**config.mk**
```make
export PLATFORM = asap7
export DESIGN_NAME = roc_aer_scheduler
export DESIGN_NICKNAME = d
export VERILOG_FILES = /design/src/rtl/roc_aer_scheduler_pkg.sv /design/src/rtl/roc_aer_scheduler_sync_2ff.sv /design/src/rtl/roc_aer_scheduler.sv
export SDC_FILE = /design/constraint.sdc
export NUM_CORES = 1
export LEC_CHECK = 0
export BUFFER_PORTS_ARGS = -buffer_cell BUFx2_ASAP7_75t_R
export CAP_MARGIN = 20
export CORE_ASPECT_RATIO = 1.75
export CORE_MARGIN = 2
export CORE_UTILIZATION = 56
export CORNER = TC
export CTS_BUF_LIST = BUFx4_ASAP7_75t_R
export DETAILED_ROUTE_END_ITERATION = 7
export PLACE_DENSITY_LB_ADDON = 0.05
export SLEW_MARGIN = 20
export SYNTH_ARGS = -nofsm -noshare
export SYNTH_HDL_FRONTEND = slang
export SYNTH_SLANG_ARGS = --single-unit
```
**constraint.sdc**
```tcl
# times in ps, capacitances in fF
create_clock -name CLK -period 340 [get_ports CLK]
set_clock_uncertainty 5 [all_clocks]
set_input_delay 34 -clock CLK [delete_from_list [all_inputs] [get_ports CLK]]
set_output_delay 34 -clock CLK [all_outputs]
set_load 5 [all_outputs]
```
**src/rtl/roc_aer_scheduler_pkg.sv**
```systemverilog
// Shared definitions for the ROC encoder / AER scheduler pair: scheduler
// state encoding, default image geometry and event-counter width helper.
package roc_pkg;

    localparam int ROC_IMAGE_SIZE = 256;
    localparam int ROC_INDEX_BITS = $clog2(ROC_IMAGE_SIZE);

    typedef enum logic [2:0] {
        IDLE,
        START_ENC,
        WAIT_ENC,
        WAIT_IDX,
        REQ,
        ACK_LOW,
        DONE
    } roc_sched_state_t;

    // Counter must be able to hold the value image_size itself.
    function automatic int roc_cnt_bits(input int image_size);
        return $clog2(image_size + 1);
    endfunction

endpackage

```
**src/rtl/roc_aer_scheduler_sync_2ff.sv**
```systemverilog
// 1-bit double-flop synchronizer for asynchronous handshake inputs.
module sync_2ff (
    input  logic clk,
    input  logic rst_n,
    input  logic d,
    output logic q
);

    logic meta_reg;
    logic sync_reg;

    // Two back-to-back flops to resolve metastability on d.
    always_ff @(posedge clk or negedge rst_n) begin
        if (!rst_n) begin
            meta_reg <= 1'b0;
            sync_reg <= 1'b0;
        end else begin
            meta_reg <= d;
            sync_reg <= meta_reg;
        end
    end

    assign q = sync_reg;

endmodule

```
**src/rtl/roc_aer_scheduler.sv**
```systemverilog
// Sequences one image through the ROC encoder and forwards each sorted
// index as an AER address event over a 4-phase REQ/ACK handshake, with an
// early-stop spike budget and an ACK timeout.
module roc_aer_scheduler
    import roc_pkg::*;
#(
    parameter int IMAGE_SIZE  = ROC_IMAGE_SIZE,
    parameter int INDEX_BITS  = $clog2(IMAGE_SIZE),
    parameter int MAX_SPIKES  = IMAGE_SIZE,
    parameter int ACK_TIMEOUT = 255,
    parameter int CNT_BITS    = roc_cnt_bits(IMAGE_SIZE)
) (
    input  logic                  CLK,
    input  logic                  RST,
    input  logic                  START,
    output logic                  SCHED_RDY,
    output logic                  ENC_NEW_IMAGE,
    input  logic [INDEX_BITS-1:0] NEXT_INDEX,
    input  logic                  FOUND_NEXT_INDEX,
    input  logic                  ENCODER_RDY,
    output logic                  AEROUT_CTRL_BUSY,
    output logic [INDEX_BITS-1:0] AEROUT_ADDR,
    output logic                  AEROUT_REQ,
    input  logic                  AEROUT_ACK,
    output logic [CNT_BITS-1:0]   EVENT_CNT,
    output logic                  INFERENCE_DONE,
    output logic                  FIRST_INFERENCE_DONE,
    output logic                  ACK_ERR
);

    // Timer counts 0..ACK_TIMEOUT-1 inside REQ / ACK_LOW; the last value aborts.
    localparam int TMR_BITS = (ACK_TIMEOUT > 1) ? $clog2(ACK_TIMEOUT) : 1;
    localparam logic [TMR_BITS-1:0] TMR_LAST  = TMR_BITS'(ACK_TIMEOUT - 1);
    localparam logic [CNT_BITS-1:0] CNT_MAX   = CNT_BITS'(IMAGE_SIZE);
    localparam logic [CNT_BITS-1:0] CNT_STOP  = CNT_BITS'(MAX_SPIKES);

    roc_sched_state_t state_reg, state_next;

    logic [INDEX_BITS-1:0] addr_reg, addr_next;
    logic                  req_reg, req_next;
    logic                  busy_reg, busy_next;
    logic [CNT_BITS-1:0]   cnt_reg, cnt_next;
    logic                  err_reg, err_next;
    logic                  first_done_reg, first_done_next;
    logic [TMR_BITS-1:0]   timer_reg, timer_next;
    logic                  ack_s;

    sync_2ff u_ack_sync (
        .clk   (CLK),
        .rst_n (RST),
        .d     (AEROUT_ACK),
        .q     (ack_s)
    );

    // State and datapath registers; reset drops REQ/BUSY immediately.
    always_ff @(posedge CLK or negedge RST) begin
        if (!RST) begin
            state_reg      <= IDLE;
            addr_reg       <= '0;
            req_reg        <= 1'b0;
            busy_reg       <= 1'b0;
            cnt_reg        <= '0;
            err_reg        <= 1'b0;
            first_done_reg <= 1'b0;
            timer_reg      <= '0;
        end else begin
            state_reg      <= state_next;
            addr_reg       <= addr_next;
            req_reg        <= req_next;
            busy_reg       <= busy_next;
            cnt_reg        <= cnt_next;
            err_reg        <= err_next;
            first_done_reg <= first_done_next;
            timer_reg      <= timer_next;
        end
    end

    // Next-state and next-register logic for the handshake sequencer.
    always_comb begin
        state_next      = state_reg;
        addr_next       = addr_reg;
        req_next        = req_reg;
        busy_next       = busy_reg;
        cnt_next        = cnt_reg;
        err_next        = err_reg;
        first_done_next = first_done_reg;
        timer_next      = '0;

        case (state_reg)
            IDLE: begin
                // Count and error survive in IDLE until the host starts again.
                if (START) begin
                    cnt_next   = '0;
                    err_next   = 1'b0;
                    state_next = START_ENC;
                end
            end
            START_ENC: begin
                state_next = WAIT_ENC;
            end
            WAIT_ENC: begin
                if (!ENCODER_RDY) begin
                    state_next = WAIT_IDX;
                end
            end
            WAIT_IDX: begin
                busy_next = 1'b0;
                // A found index wins over end-of-sort in the same cycle.
                if (FOUND_NEXT_INDEX) begin
                    addr_next  = NEXT_INDEX;
                    busy_next  = 1'b1;
                    req_next   = 1'b1;
                    state_next = REQ;
                end else if (ENCODER_RDY) begin
                    state_next = DONE;
                end
            end
            REQ: begin
                if (ack_s) begin
                    req_next   = 1'b0;
                    cnt_next   = (cnt_reg == CNT_MAX) ? cnt_reg : cnt_reg + 1'b1;
                    state_next = ACK_LOW;
                end else if (timer_reg == TMR_LAST) begin
                    req_next   = 1'b0;
                    err_next   = 1'b1;
                    state_next = DONE;
                end else begin
                    timer_next = timer_reg + 1'b1;
                end
            end
            ACK_LOW: begin
                if (!ack_s) begin
                    busy_next  = 1'b0;
                    state_next = (cnt_reg == CNT_STOP) ? DONE : WAIT_IDX;
                end else if (timer_reg == TMR_LAST) begin
                    err_next   = 1'b1;
                    state_next = DONE;
                end else begin
                    timer_next = timer_reg + 1'b1;
                end
            end
            DONE: begin
                busy_next       = 1'b0;
                first_done_next = 1'b1;
                state_next      = IDLE;
            end
            default: begin
                state_next = IDLE;
            end
        endcase
    end

    assign SCHED_RDY            = (state_reg == IDLE);
    assign ENC_NEW_IMAGE        = (state_reg == START_ENC);
    assign INFERENCE_DONE       = (state_reg == DONE);
    assign AEROUT_CTRL_BUSY     = busy_reg;
    assign AEROUT_ADDR          = addr_reg;
    assign AEROUT_REQ           = req_reg;
    assign EVENT_CNT            = cnt_reg;
    assign FIRST_INFERENCE_DONE = first_done_reg;
    assign ACK_ERR              = err_reg;

endmodule

```
; Word level (Yosys, flattened, before mapping)
; Cells that the tools add are included.
[classes]
n_eq_ne = 18
n_reduce_logical = 11
n_mux = 29
add_sub_neg = 2
[op_table]
columns = operator, n
row1 = $mux 9, 3
row2 = $mux 3, 8
row3 = $mux 8, 3
row4 = $pmux 3 s6, 1
row5 = $pmux 9 s2, 1
row6 = $pmux 8 s2, 1
row7 = $ne 2x2->1 const B, 6
row8 = $add 9x1->9 const B, 1
row9 = $eq 3x3->1 const B, 3
row10 = $eq 9x9->1 const B, 1
row11 = $mux 1, 9
row12 = $add 8x1->8 const B, 1
row13 = $eq 8x8->1 const B, 1
row14 = $reduce_and 4->1, 2
row15 = $eq 3x2->1 const B, 2
row16 = $pmux 1 s3, 2
row17 = $reduce_and 3->1, 2
row18 = $reduce_bool 3->1, 2
row19 = $ne 2x1->1 const B, 2
row20 = $reduce_and 2->1, 2
row21 = $reduce_bool 2->1, 2
row22 = $eq 3x1->1 const B, 1
row23 = $logic_not 3->1, 1
row24 = $ne 3x2->1 const B, 1
row25 = 2 further kinds, 2
[word_totals]
out_inout_bits = 24
ff_bits = 34

; Logic depth before layout (Yosys ltp)
; Gate-level depths: netlist of run 1.
[depth]
word_depth = 4
mapped_depth = 8
mapped_depth_nobuf = 6

; Modules after synthesis
; Synthesis of run 1 repeated with hierarchy kept, for this count alone.
[unflattened]
cells_unflattened = 180
area_unflattened_um2 = 25.792
[modules_own_cells]
columns = module, seq_area_each_um2, instances, cells_per_inst, area_per_inst_um2
row1 = roc_aer_scheduler, 12.131, 1, 175, 24.844
row2 = sync_2ff, 0.758, 1, 5, 0.948

; Worst setup path before layout of run 1
; OpenSTA, ideal clock, no wires.
[synth_path]
path_type = flip-flop to flip-flop
start = reg state_reg[1]
end = reg cnt_reg[8], in the netlist EVENT_CNT[8]
slack_ps = 44.5
t_required_ps = 316.5
stages_incl_launch_ff = 7
synth_period_minus_slack_ps = 295.5
arrival_time_ps = 272.0
setup_time_ps = 18.5
path_cell_list = DFFASRHQNx1 > INVx2 > OR4x1 > AO21x2 > OR5x1 > XNOR2x1 > AND2x4
[synth_between]
elab_chain_cells = 3
elab_cells_between_ends = 8
classes_between = eq/ne (4) / mux (1) / reduce/logical (3)
[synth_rtl]
columns = element, line_no
row1 = "start, declared", roc_aer_scheduler.sv:37  ; roc_sched_state_t state_reg, state_next;
row2 = "start signal, assigned", roc_aer_scheduler.sv:67  ; state_reg <= state_next;
row3 = $eq 3x3->1 or $logic_not 3->1 (tied branches), roc_aer_scheduler.sv:89  ; case (state_reg)
row4 = "$ne 2x1->1 (no line), or another cell as far along", n/a
row5 = $reduce_and 4->1 (no line), n/a
row6 = "end signal, assigned", roc_aer_scheduler.sv:71  ; cnt_reg <= cnt_next;
row7 = "end, declared", roc_aer_scheduler.sv:42  ; logic [CNT_BITS-1:0] cnt_reg, cnt_next;
; Several ways; a longest one is shown, not always the timed one.
; A chain may end at the register's enable or synchronous reset.

; Worst setup path after layout of run 1
[layout_path]
start = reg state_reg[0]
end = reg cnt_reg[8], in the netlist EVENT_CNT[8]
; Same word-level chain as after synthesis.

==> results.ini, run 1 <==
[synthesis]
yosys_most_used_dff = DFFASRHQNx1
yosys.area_share.simple = 0.2554
yosysWarnings = 1
avgSynthCellArea_sq_um = 0.1419
synth_comb_area_leader = simple AND/OR/NAND/NOR gates
syn_area_sq_um = 25.69
synth-xor-area-share = 0.03859
seq_area_frac_synth = 0.5017
synth_compound_area_frac = 0.1271
synth_cell_type_count = 29
ys_ff_latch = 34
synth_adder_area_share = 0
async_reset_ff_frac = 1.000
netlist_instances = 181

[clock_network]
clk_path_buf_depth = 2
cts_tree = built
clkLatencyLatePin_ps = 54
h-tree-depth = 2
root_buffer = BUFx4
cts_resized = 0
path_clk_slew_ps = 21
cts.sinks = 34
cts_inserted_buffers = 5
cts_setup_buffers = 0

[routing]
wl_per_cell_microns = 1.532
top_layer_used = M5
wirelength_microns = 501
wl_m2_microns = 173
postRouteAntennaNets = 0
drtIter0Drc = 31
first_pass_iters = 2
wl_m3_microns = 266
avgViaCountPerCell = 5.593
drc = 0
wl_m4_microns = 43
vias = 1829

[placed_design]
dpl.cell_count = 315
globalplace.congestion = 0.5327
place_area_sq_um = 31.62
pre_cts_ws_ps = 41.59
place.port_buffers = 37
dpl.hpwl_microns = 394.7

[sta]
min_period_ps = 302.7
fin_tns_setup_ps = 0
rsz0062_at_grt = no
slew_headroom = 0.5526
worst_pin_slew_ps = 143.2
slew_violations = 0
fmax_mhz = 3304
fin_crit_sh = 0.8902
setup_viol = 0
finalHoldViolCount = 0
layout_setup_ws_ps = 37.32

[critical_path]
worst-endpoint-arrival_ps = 336
criticalPathCategory = reg -> reg
crit_path_max_fanout = 7
cp-end-kind = flop
cp-start-kind = flop
cpLargestDelayFamily = simple AND/OR/NAND/NOR gates
crit_chain = INVx2, OR4x1, AO21x2, OR5x1, XNOR2x1, AND2x4
max_stage_delay_ps = 80
crit_buf_inv = 1
cp.required_ps = 373
crit_slowest_cell = DFFASRHQNx1

[cells_and_area]
layout_common_cells = BUFx2, DFFASRHQNx1, TIEHIx1, INVx1
syn_to_final_growth_pct = 27.07
drive_gt1_frac = 0.3536
largest_register_ff_count = 9
final_common_cell = BUFx2
fin_area_sq_um = 32.64
antennaDiodeCount = 0
finalNonFillerCells = 327
nets = 276

[power]
p_sw_frac = 0.4289
p_sw_uw = 188.2
p_per_area_nw_per_um2 = 13440
combPwrFrac = 0.499
sequentialPowerShare = 0.339
power.share.clock = 0.162
p_int_uw = 250.5
power_leakage_nw = 23.43
vdd_ir_drop_max_mv = 6.591

[global_route]
gr-total-overflow = 0
grt_max_degree = 35
gr-usage-all-layers = 0.05467
grt_pass1_wl_microns = 820
grt_pass1_vias = 1762

[floorplan]
die_x_microns = 9.119
dieArea_sq_um = 118.2
die_y_microns = 12.96
rows = 32
start_util = 0.5921
coreArea_sq_um = 43.39
num_io_pins = 38

[min_path]
min-delay-path-class = in -> reg

[flow_run]
cap_violations = 0

[outcome]
outcome = finished, final reports clean

[repair_timing]
action	4_1_cts	5_1_grt
hold buffers	4	0
setup endpoints to repair	0	0
endpoints found under the hold margin	19	0
[worst reg2reg max path: stages, from the launching register on]
cell	delay [ps]
DFFASRHQNx1	80
INVx2	23
OR4x1	49
AO21x2	38
OR5x1	55
XNOR2x1	16
AND2x4	21
[Yosys cell counts, types with 3 or more instances]
cell,n,share of area
AND2x2,15,0.051
NAND2x1,10,0.034
DFFASRHQNx1,34,0.50
OR4x1,5,0.020
AND3x1,13,0.044
OR3x1,8,0.027
AO32x1,4,0.018
OA21x2,5,0.020
AO21x1,15,0.051
OAI21x1,3,0.014
OR2x2,9,0.031
INVx1,30,0.051
BUFx2,3,0.0085
AND4x1,5,0.020
[power by group through the flow]
| stage | logic [mW] | clock network, mW | registers (mW) |
|---|---|---|---|
| 3_5_place_dp | 0.219 | 0 | 0.152 |
| 6_report | 0.219 | 0.0712 | 0.149 |
| 5_1_grt | 0.229 | 0.0771 | 0.151 |
| 2_1_floorplan | 0.178 | 0 | 0.146 |
| 4_1_cts | 0.220 | 0.0726 | 0.149 |
| 3_3_place_gp | 0.218 | 0 | 0.151 |
[final cells by class]
cell class                 count  area [sq um]
clock buffer                   6        0.6124
clock inverter                 2        0.1166
fill                         238         10.75
inverter                      32         1.429
multi-input combinational    109         10.82
sequential                    34         12.89
tap                           64         1.866
tie                           34         1.487
timing repair buffer          46         3.426
[through the flow]
step	hold slack [ps]	utilization	power, mW
after floorplan	7.837	-	0.3236
after global placement	34.48	0.7288	0.3694
final	7.289	0.7524	0.4387
after global routing	4.914	0.7524	0.4572
after CTS	6.360	0.7524	0.4420
after detailed placement	34.76	0.7288	0.3704
[cells by family (layout without fill, tap and decap cells)]
family	after synthesis	after routing
simple gates	71	71
buf+inv	37	86
flops	34	34
compound gates	32	32
xor+xnor	6	6
other cells	1	34
[final timing paths]
| path | start | to | slack (ps) | depth (start not counted) |
|---|---|---|---|---|
| min in group asynchronous | RST | AEROUT_ADDR[0] | 11 | 2 |
| worst min-delay path | AEROUT_ACK | u_ack_sync.meta_reg | 7 | 3 |
| worst min register to register | u_ack_sync.meta_reg | u_ack_sync.q | 42 | 1 |
| max in group asynchronous | RST | AEROUT_CTRL_BUSY | 286 | 2 |
| worst max-delay path | state_reg[0] | EVENT_CNT[8] | 37 | 6 |
| worst max register to register | state_reg[0] | EVENT_CNT[8] | 37 | 6 |
[metal layers]
layer | GRT usage | vias up
M4 | 0.02315 | 22
M2 | 0.1051 | 997
M3 | 0.1167 | 88
M6 | 0 | 0
M5 | 0.01987 | 0
M1 | - | 722
M7 | 0 | -
No activity file was read; power rests on OpenSTA's default activity.
==> inputs of run 2 (changes only) <==
CORE_UTILIZATION = 52   (was 56)
RECOVER_POWER = 50   (was unset)
clock period = 250 ps   (was 340 ps; I/O delays follow)
==> results.ini, run 2 (synthesis gave the netlist of run 1 again) <==
[outcome]
outcome = complete, but fails checks
violations = negative setup slack

[cells_and_area]
layout_common_cells = BUFx2, DFFASRHQNx1, TIEHIx1, BUFx3, INVx1
largest_register_ff_count = 9  ; unchanged
final_common_cell = BUFx2
fill_cells = 261  ; +9.7%
drive_gt1_frac = 0.4426  ; +0.08896
nets = 309  ; +12%
antennaDiodeCount = 0  ; unchanged
syn_to_final_growth_pct = 39.67

[routing]
vias = 2002  ; +9.5%
wl_m4_microns = 45  ; +4.7%
first_pass_iters = 3  ; +1
drtIter0Drc = 9  ; -71%
wl_per_cell_microns = 1.522  ; -0.65%
wl_m2_microns = 183  ; +5.8%
postRouteAntennaNets = 0  ; unchanged
wl_m3_microns = 305  ; +15%
wirelength_microns = 551  ; +10%
drc = 0  ; unchanged
avgViaCountPerCell = 5.530  ; -1.1%

[critical_path]
timing.rr.start = state_reg[2]
crit_chain = BUFx3, OR4x1, AO21x2, OR5x1, XNOR2x1, AND2x4
max_stage_delay_ps = 64  ; -17 ps
crit_slowest_cell = DFFASRHQNx1
cp-start-kind = flop
crit_start = state_reg[2]
criticalPathCategory = reg -> reg
crit_path_max_fanout = 4  ; -3
worst-endpoint-arrival_ps = 299  ; -37 ps
cp.required_ps = 284  ; -90 ps
cpLargestDelayFamily = simple AND/OR/NAND/NOR gates
cp-end-kind = flop
crit_buf_inv = 1  ; unchanged

[sta]
finalHoldViolCount = 0  ; unchanged
min_period_ps = 265.4  ; -37.25 ps
slew_violations = 0  ; unchanged
worst_pin_slew_ps = 148.8  ; +5.595 ps
layout_setup_ws_ps = -15.43  ; -52.75 ps
setup_viol = 9  ; +9
rsz0062_at_grt = yes
fmax_mhz = 3768  ; +14%
slew_headroom = 0.5351  ; -0.01749
fin_crit_sh = 1.062  ; +0.1715

[floorplan]
rows = 33  ; +3.1%
start_util = 0.5504  ; -0.04162
num_io_pins = 38  ; unchanged
die_x_microns = 9.313  ; +2.1%
coreArea_sq_um = 46.67  ; +7.6%
dieArea_sq_um = 123.8  ; +4.8%
die_y_microns = 13.30  ; +2.6%

[placed_design]
globalplace.congestion = 0.5359  ; +0.60%
dpl.hpwl_microns = 429.7  ; +8.9%
pre_cts_ws_ps = -19.52  ; -61.10 ps
place.port_buffers = 37  ; unchanged

[clock_network]
clk_path_buf_depth = 2  ; unchanged
root_buffer = BUFx4
cts_inserted_buffers = 5  ; unchanged
path_clk_slew_ps = 20  ; about the same
cts.sinks = 34  ; unchanged
cts_tree = built
h-tree-depth = 2  ; unchanged
clkLatencyLatePin_ps = 55  ; about the same

[power]
vdd_ir_drop_max_mv = 8.748  ; +33%
power_leakage_nw = 29.21  ; +25%
p_per_area_nw_per_um2 = 18160  ; +35%
fin_total_pwr_uw = 651.8  ; +49%

[global_route]
grt_pass1_wl_microns = 899  ; +9.6%
gr-usage-m2 = 0.1031  ; -0.001948
grt_util_m4 = 0.02237  ; -0.0007746
m3_usage = 0.1251  ; +0.008346
grt_max_degree = 35  ; unchanged
grt_pass1_vias = 1895  ; +7.5%
grt-busiest-layer = M3
gr-total-overflow = 0  ; unchanged
gr-usage-all-layers = 0.05551  ; +0.0008347

[flow_run]
cap_violations = 0  ; unchanged

[min_path]
worstHoldStart = NEXT_INDEX[0]
min-delay-path-class = in -> reg

==> run 2: repair_timing <==
item | 4_1_cts | 5_1_grt
gates resized for setup | 8 | 3
pin swaps | 5 | 4
endpoints found under the setup margin | 15 | 21
hold endpoints to repair | 39 | 2
hold buffers | 8 | 2
setup buffers | 2 | 1
==> run 2: worst register-to-register path: cells and delay by family, from the launching register on <==
kind / cells / stage delay, ps
AND/OR/NAND/NOR: 3 / 108
flip-flops: 1 / 64
AO/OA/AOI/OAI: 1 / 32
buffers and inverters: 1 / 25
XOR/XNOR: 1 / 16
==> run 2: through the flow <==
stage / setup TNS (ps) / util / cells / area [sq um] / hold slack, ps
2_1_floorplan: -162.1 / - / 214 / 27.15 / -1.163
3_3_place_gp: -35.70 / 0.7279 / 343 / 33.97 / 25.39
3_5_place_dp: -71.22 / 0.7279 / 343 / 33.97 / 25.78
4_1_cts: -70.67 / 0.7673 / 361 / 35.81 / 0.2194
5_1_grt: -123.3 / 0.7688 / 362 / 35.88 / 0.2071
6_report: -74.01 / 0.7688 / 362 / 35.88 / 0.6845
==> run 2: layer usage <==
metal	share of wire	up-vias
M4	0.082	22
M5	0.027	0
M1	-	787
M3	0.55	107
M6	0	0
M7	0	-
M2	0.33	1086
==> run 2: cell type report <==
cell class	count	area, sq um	share of cell area
sequential	34	12.89	0.3592
multi-input combinational	109	11.01	0.3068
timing repair buffer	79	6.371	0.1776
tap	66	1.925	0.05364
tie	34	1.487	0.04145
inverter	32	1.473	0.04104
clock buffer	6	0.6124	0.01707
clock inverter	2	0.1166	0.003251
==> run 2: final timing paths <==
| path | cells past startpoint | slack, ps | to |
|---|---|---|---|
| min in group asynchronous | 2 | 4 | AEROUT_ADDR[5] |
| hold reg to reg | 1 | 44 | u_ack_sync.q |
| max in group asynchronous | 2 | 203 | state_reg[0] |
| setup / recovery | 6 | -15 | EVENT_CNT[8] |
| hold / removal | 3 | 0.7 | AEROUT_ADDR[0] |
| setup reg to reg | 6 | -15 | EVENT_CNT[8] |
==> run 2: where the power goes <==
| part | internal [mW] | switching (mW) |
|---|---|---|
| Clock | 0.0452 | 0.0532 |
| Sequential | 0.174 | 0.0175 |
| Combinational | 0.160 | 0.201 |
==> inputs of run 3 (changes only) <==
GPL_TIMING_DRIVEN = 0   (was unset)
==> results.ini, run 3 (synthesis gave the netlist of run 1 again) <==
[outcome]
outcome = complete, but fails checks
violations = negative hold slack, negative setup slack

[clock_network]
path_clk_slew_ps = 22  ; about the same
clkLatencyLatePin_ps = 55  ; about the same
cts_inserted_buffers = 5  ; unchanged
clk_path_buf_depth = 2  ; unchanged
cts.sinks = 34  ; unchanged
cts_tree = built
root_buffer = BUFx4
h-tree-depth = 2  ; unchanged

[critical_path]
r2r.worst_path.cells = 6  ; unchanged
timing.rr.start = EVENT_CNT[0]
criticalPathCategory = reg -> reg
r2r-end = EVENT_CNT[8]
ff2ff_setup_slack_ps = -36  ; -21 ps
crit_slowest_cell = DFFASRHQNx1
cp-start-kind = flop
crit_chain = OR3x1, OR2x2, AO21x2, OR5x1, XNOR2x1, AND2x4
crit_buf_inv = 0  ; -1
cp-end-kind = flop
cpLargestDelayFamily = simple AND/OR/NAND/NOR gates
worst-endpoint-arrival_ps = 320  ; +21 ps
max_stage_delay_ps = 78  ; +14 ps
cp.required_ps = 284  ; about the same
crit_path_max_fanout = 6  ; +2

[cells_and_area]
multi_input_area_sq_um = 11.18  ; +1.6%
drive_gt1_frac = 0.4675  ; +0.02496
final_common_cell = BUFx2
largest_register_ff_count = 9  ; unchanged
seq_area_sq_um = 12.89  ; unchanged
layout_common_cells = BUFx2, DFFASRHQNx1, TIEHIx1, INVx1, BUFx3
fill_cells = 220  ; -16%
nets = 321  ; +3.9%
syn_to_final_growth_pct = 48.58
antennaDiodeCount = 0  ; unchanged

[placed_design]
pre_cts_ws_ps = -63.83  ; -44.31 ps
dpl.hpwl_microns = 380.9  ; -11%
globalplace.congestion = 0.5152  ; -3.9%
place.port_buffers = 37  ; unchanged

[global_route]
grt_max_degree = 35  ; unchanged
grt_pass1_wl_microns = 934  ; +3.9%
gr-usage-all-layers = 0.05646  ; +0.0009584
grt_pass1_vias = 1987  ; +4.9%
gr-total-overflow = 0  ; unchanged

[sta]
fin_tns_setup_ps = -273.6  ; -199.5 ps
fin_crit_sh = 1.145  ; +0.08336
setup_viol = 15  ; +6
finalHoldViolCount = 2  ; +2
whs_ps = -3.339  ; -4.023 ps
min_period_ps = 286.3  ; +20.84 ps
fmax_mhz = 3493  ; -7.3%
worst_pin_slew_ps = 157.4  ; +8.626 ps
slew_violations = 0  ; unchanged
rsz0062_at_grt = yes
layout_setup_ws_ps = -36.27  ; -20.84 ps
slew_headroom = 0.5081  ; -0.02696

[routing]
wl_m3_microns = 322  ; +5.6%
wl_per_cell_microns = 1.540  ; +1.2%
wirelength_microns = 576  ; +4.5%
wl_m4_microns = 41  ; -8.9%
drtIter0Drc = 27  ; +18
vias = 2080  ; +3.9%
first_pass_iters = 3  ; unchanged
wl_m2_microns = 196  ; +7.1%
drc = 0  ; unchanged
avgViaCountPerCell = 5.561  ; +0.56%
postRouteAntennaNets = 0  ; unchanged

[floorplan]
die_x_microns = 9.313  ; unchanged
start_util = 0.5504  ; unchanged
rows = 33  ; unchanged
num_io_pins = 38  ; unchanged
die_y_microns = 13.30  ; unchanged
coreArea_sq_um = 46.67  ; unchanged
dieArea_sq_um = 123.8  ; unchanged

[power]
p_per_area_nw_per_um2 = 19230  ; +5.9%
power_leakage_nw = 33.44  ; +14%
vdd_ir_drop_max_mv = 12.47  ; +43%

[min_path]
min-delay-path-class = in -> async

[flow_run]
cap_violations = 0  ; unchanged

-- run 3: cell count changes in the layout (fill, tap and decap cells not counted), moves of 2 or more --
cell    change
BUFx3       -5
INVx3       +2
BUFx6f     +14
INVx2       -3
-- run 3: cell type report --
cell class              count  area share
plain buffers               5     0.01719
well taps                  66     0.05042
inverters                  32     0.04087
repair buffers             86      0.2036
clock inverters             3    0.004966
multi-input cells         109      0.2930
tie cells                  34     0.03896
flip-flops and latches     34      0.3377
clock buffers               5     0.01337
-- run 3: power by group --
part	switching (mW)	internal [mW]	leakage [nW]
logic	0.222	0.224	27.3
registers	0.0189	0.174	5.33
clock network	0.0546	0.0398	0.776
total	0.296	0.438	33.4
-- run 3: per-stage QoR --
stage	hold WS, ps	total power, mW	utilization	cells	instance area, sq um
after CTS	0.06180	0.7067	0.7888	365	36.81
after global placement	25.52	0.5086	0.6807	317	31.77
after global routing	0.002408	0.7614	0.8179	374	38.17
final	-3.339	0.7341	0.8179	374	38.17
after floorplan	-1.163	0.4405	-	214	27.15
after detailed placement	25.55	0.5094	0.6807	317	31.77
-- run 3: routing by layer --
metal	track usage	vias up	part of all wire
M7	0	-	0
M6	0	0	0
M5	0.01761	0	0.028
M4	0.01881	21	0.071
M3	0.1246	102	0.56
M2	0.1115	1146	0.34
M1	-	811	-
-- run 3: timing repair --
item	CTS	global route
hold buffers	10	1
pin swaps	15	15
setup buffers	30	13
endpoints found under the setup margin	24	26
endpoints found under the hold margin	41	1
resized for setup	32	19
-- run 3: worst max-delay path by stage --
| stage | start | to | slack [ps] | cells after the start |
|---|---|---|---|---|
| CTS | EVENT_CNT[0] | EVENT_CNT[8] | -34 | 6 |
| detailed placement | state_reg[1] | EVENT_CNT[8] | -64 | 6 |
| global route | state_reg[2] | EVENT_CNT[8] | -40 | 8 |
| finish | EVENT_CNT[0] | EVENT_CNT[8] | -36 | 6 |
| floorplan | state_reg[1] | EVENT_CNT[8] | -45 | 6 |
| global placement | state_reg[1] | EVENT_CNT[8] | -64 | 6 |
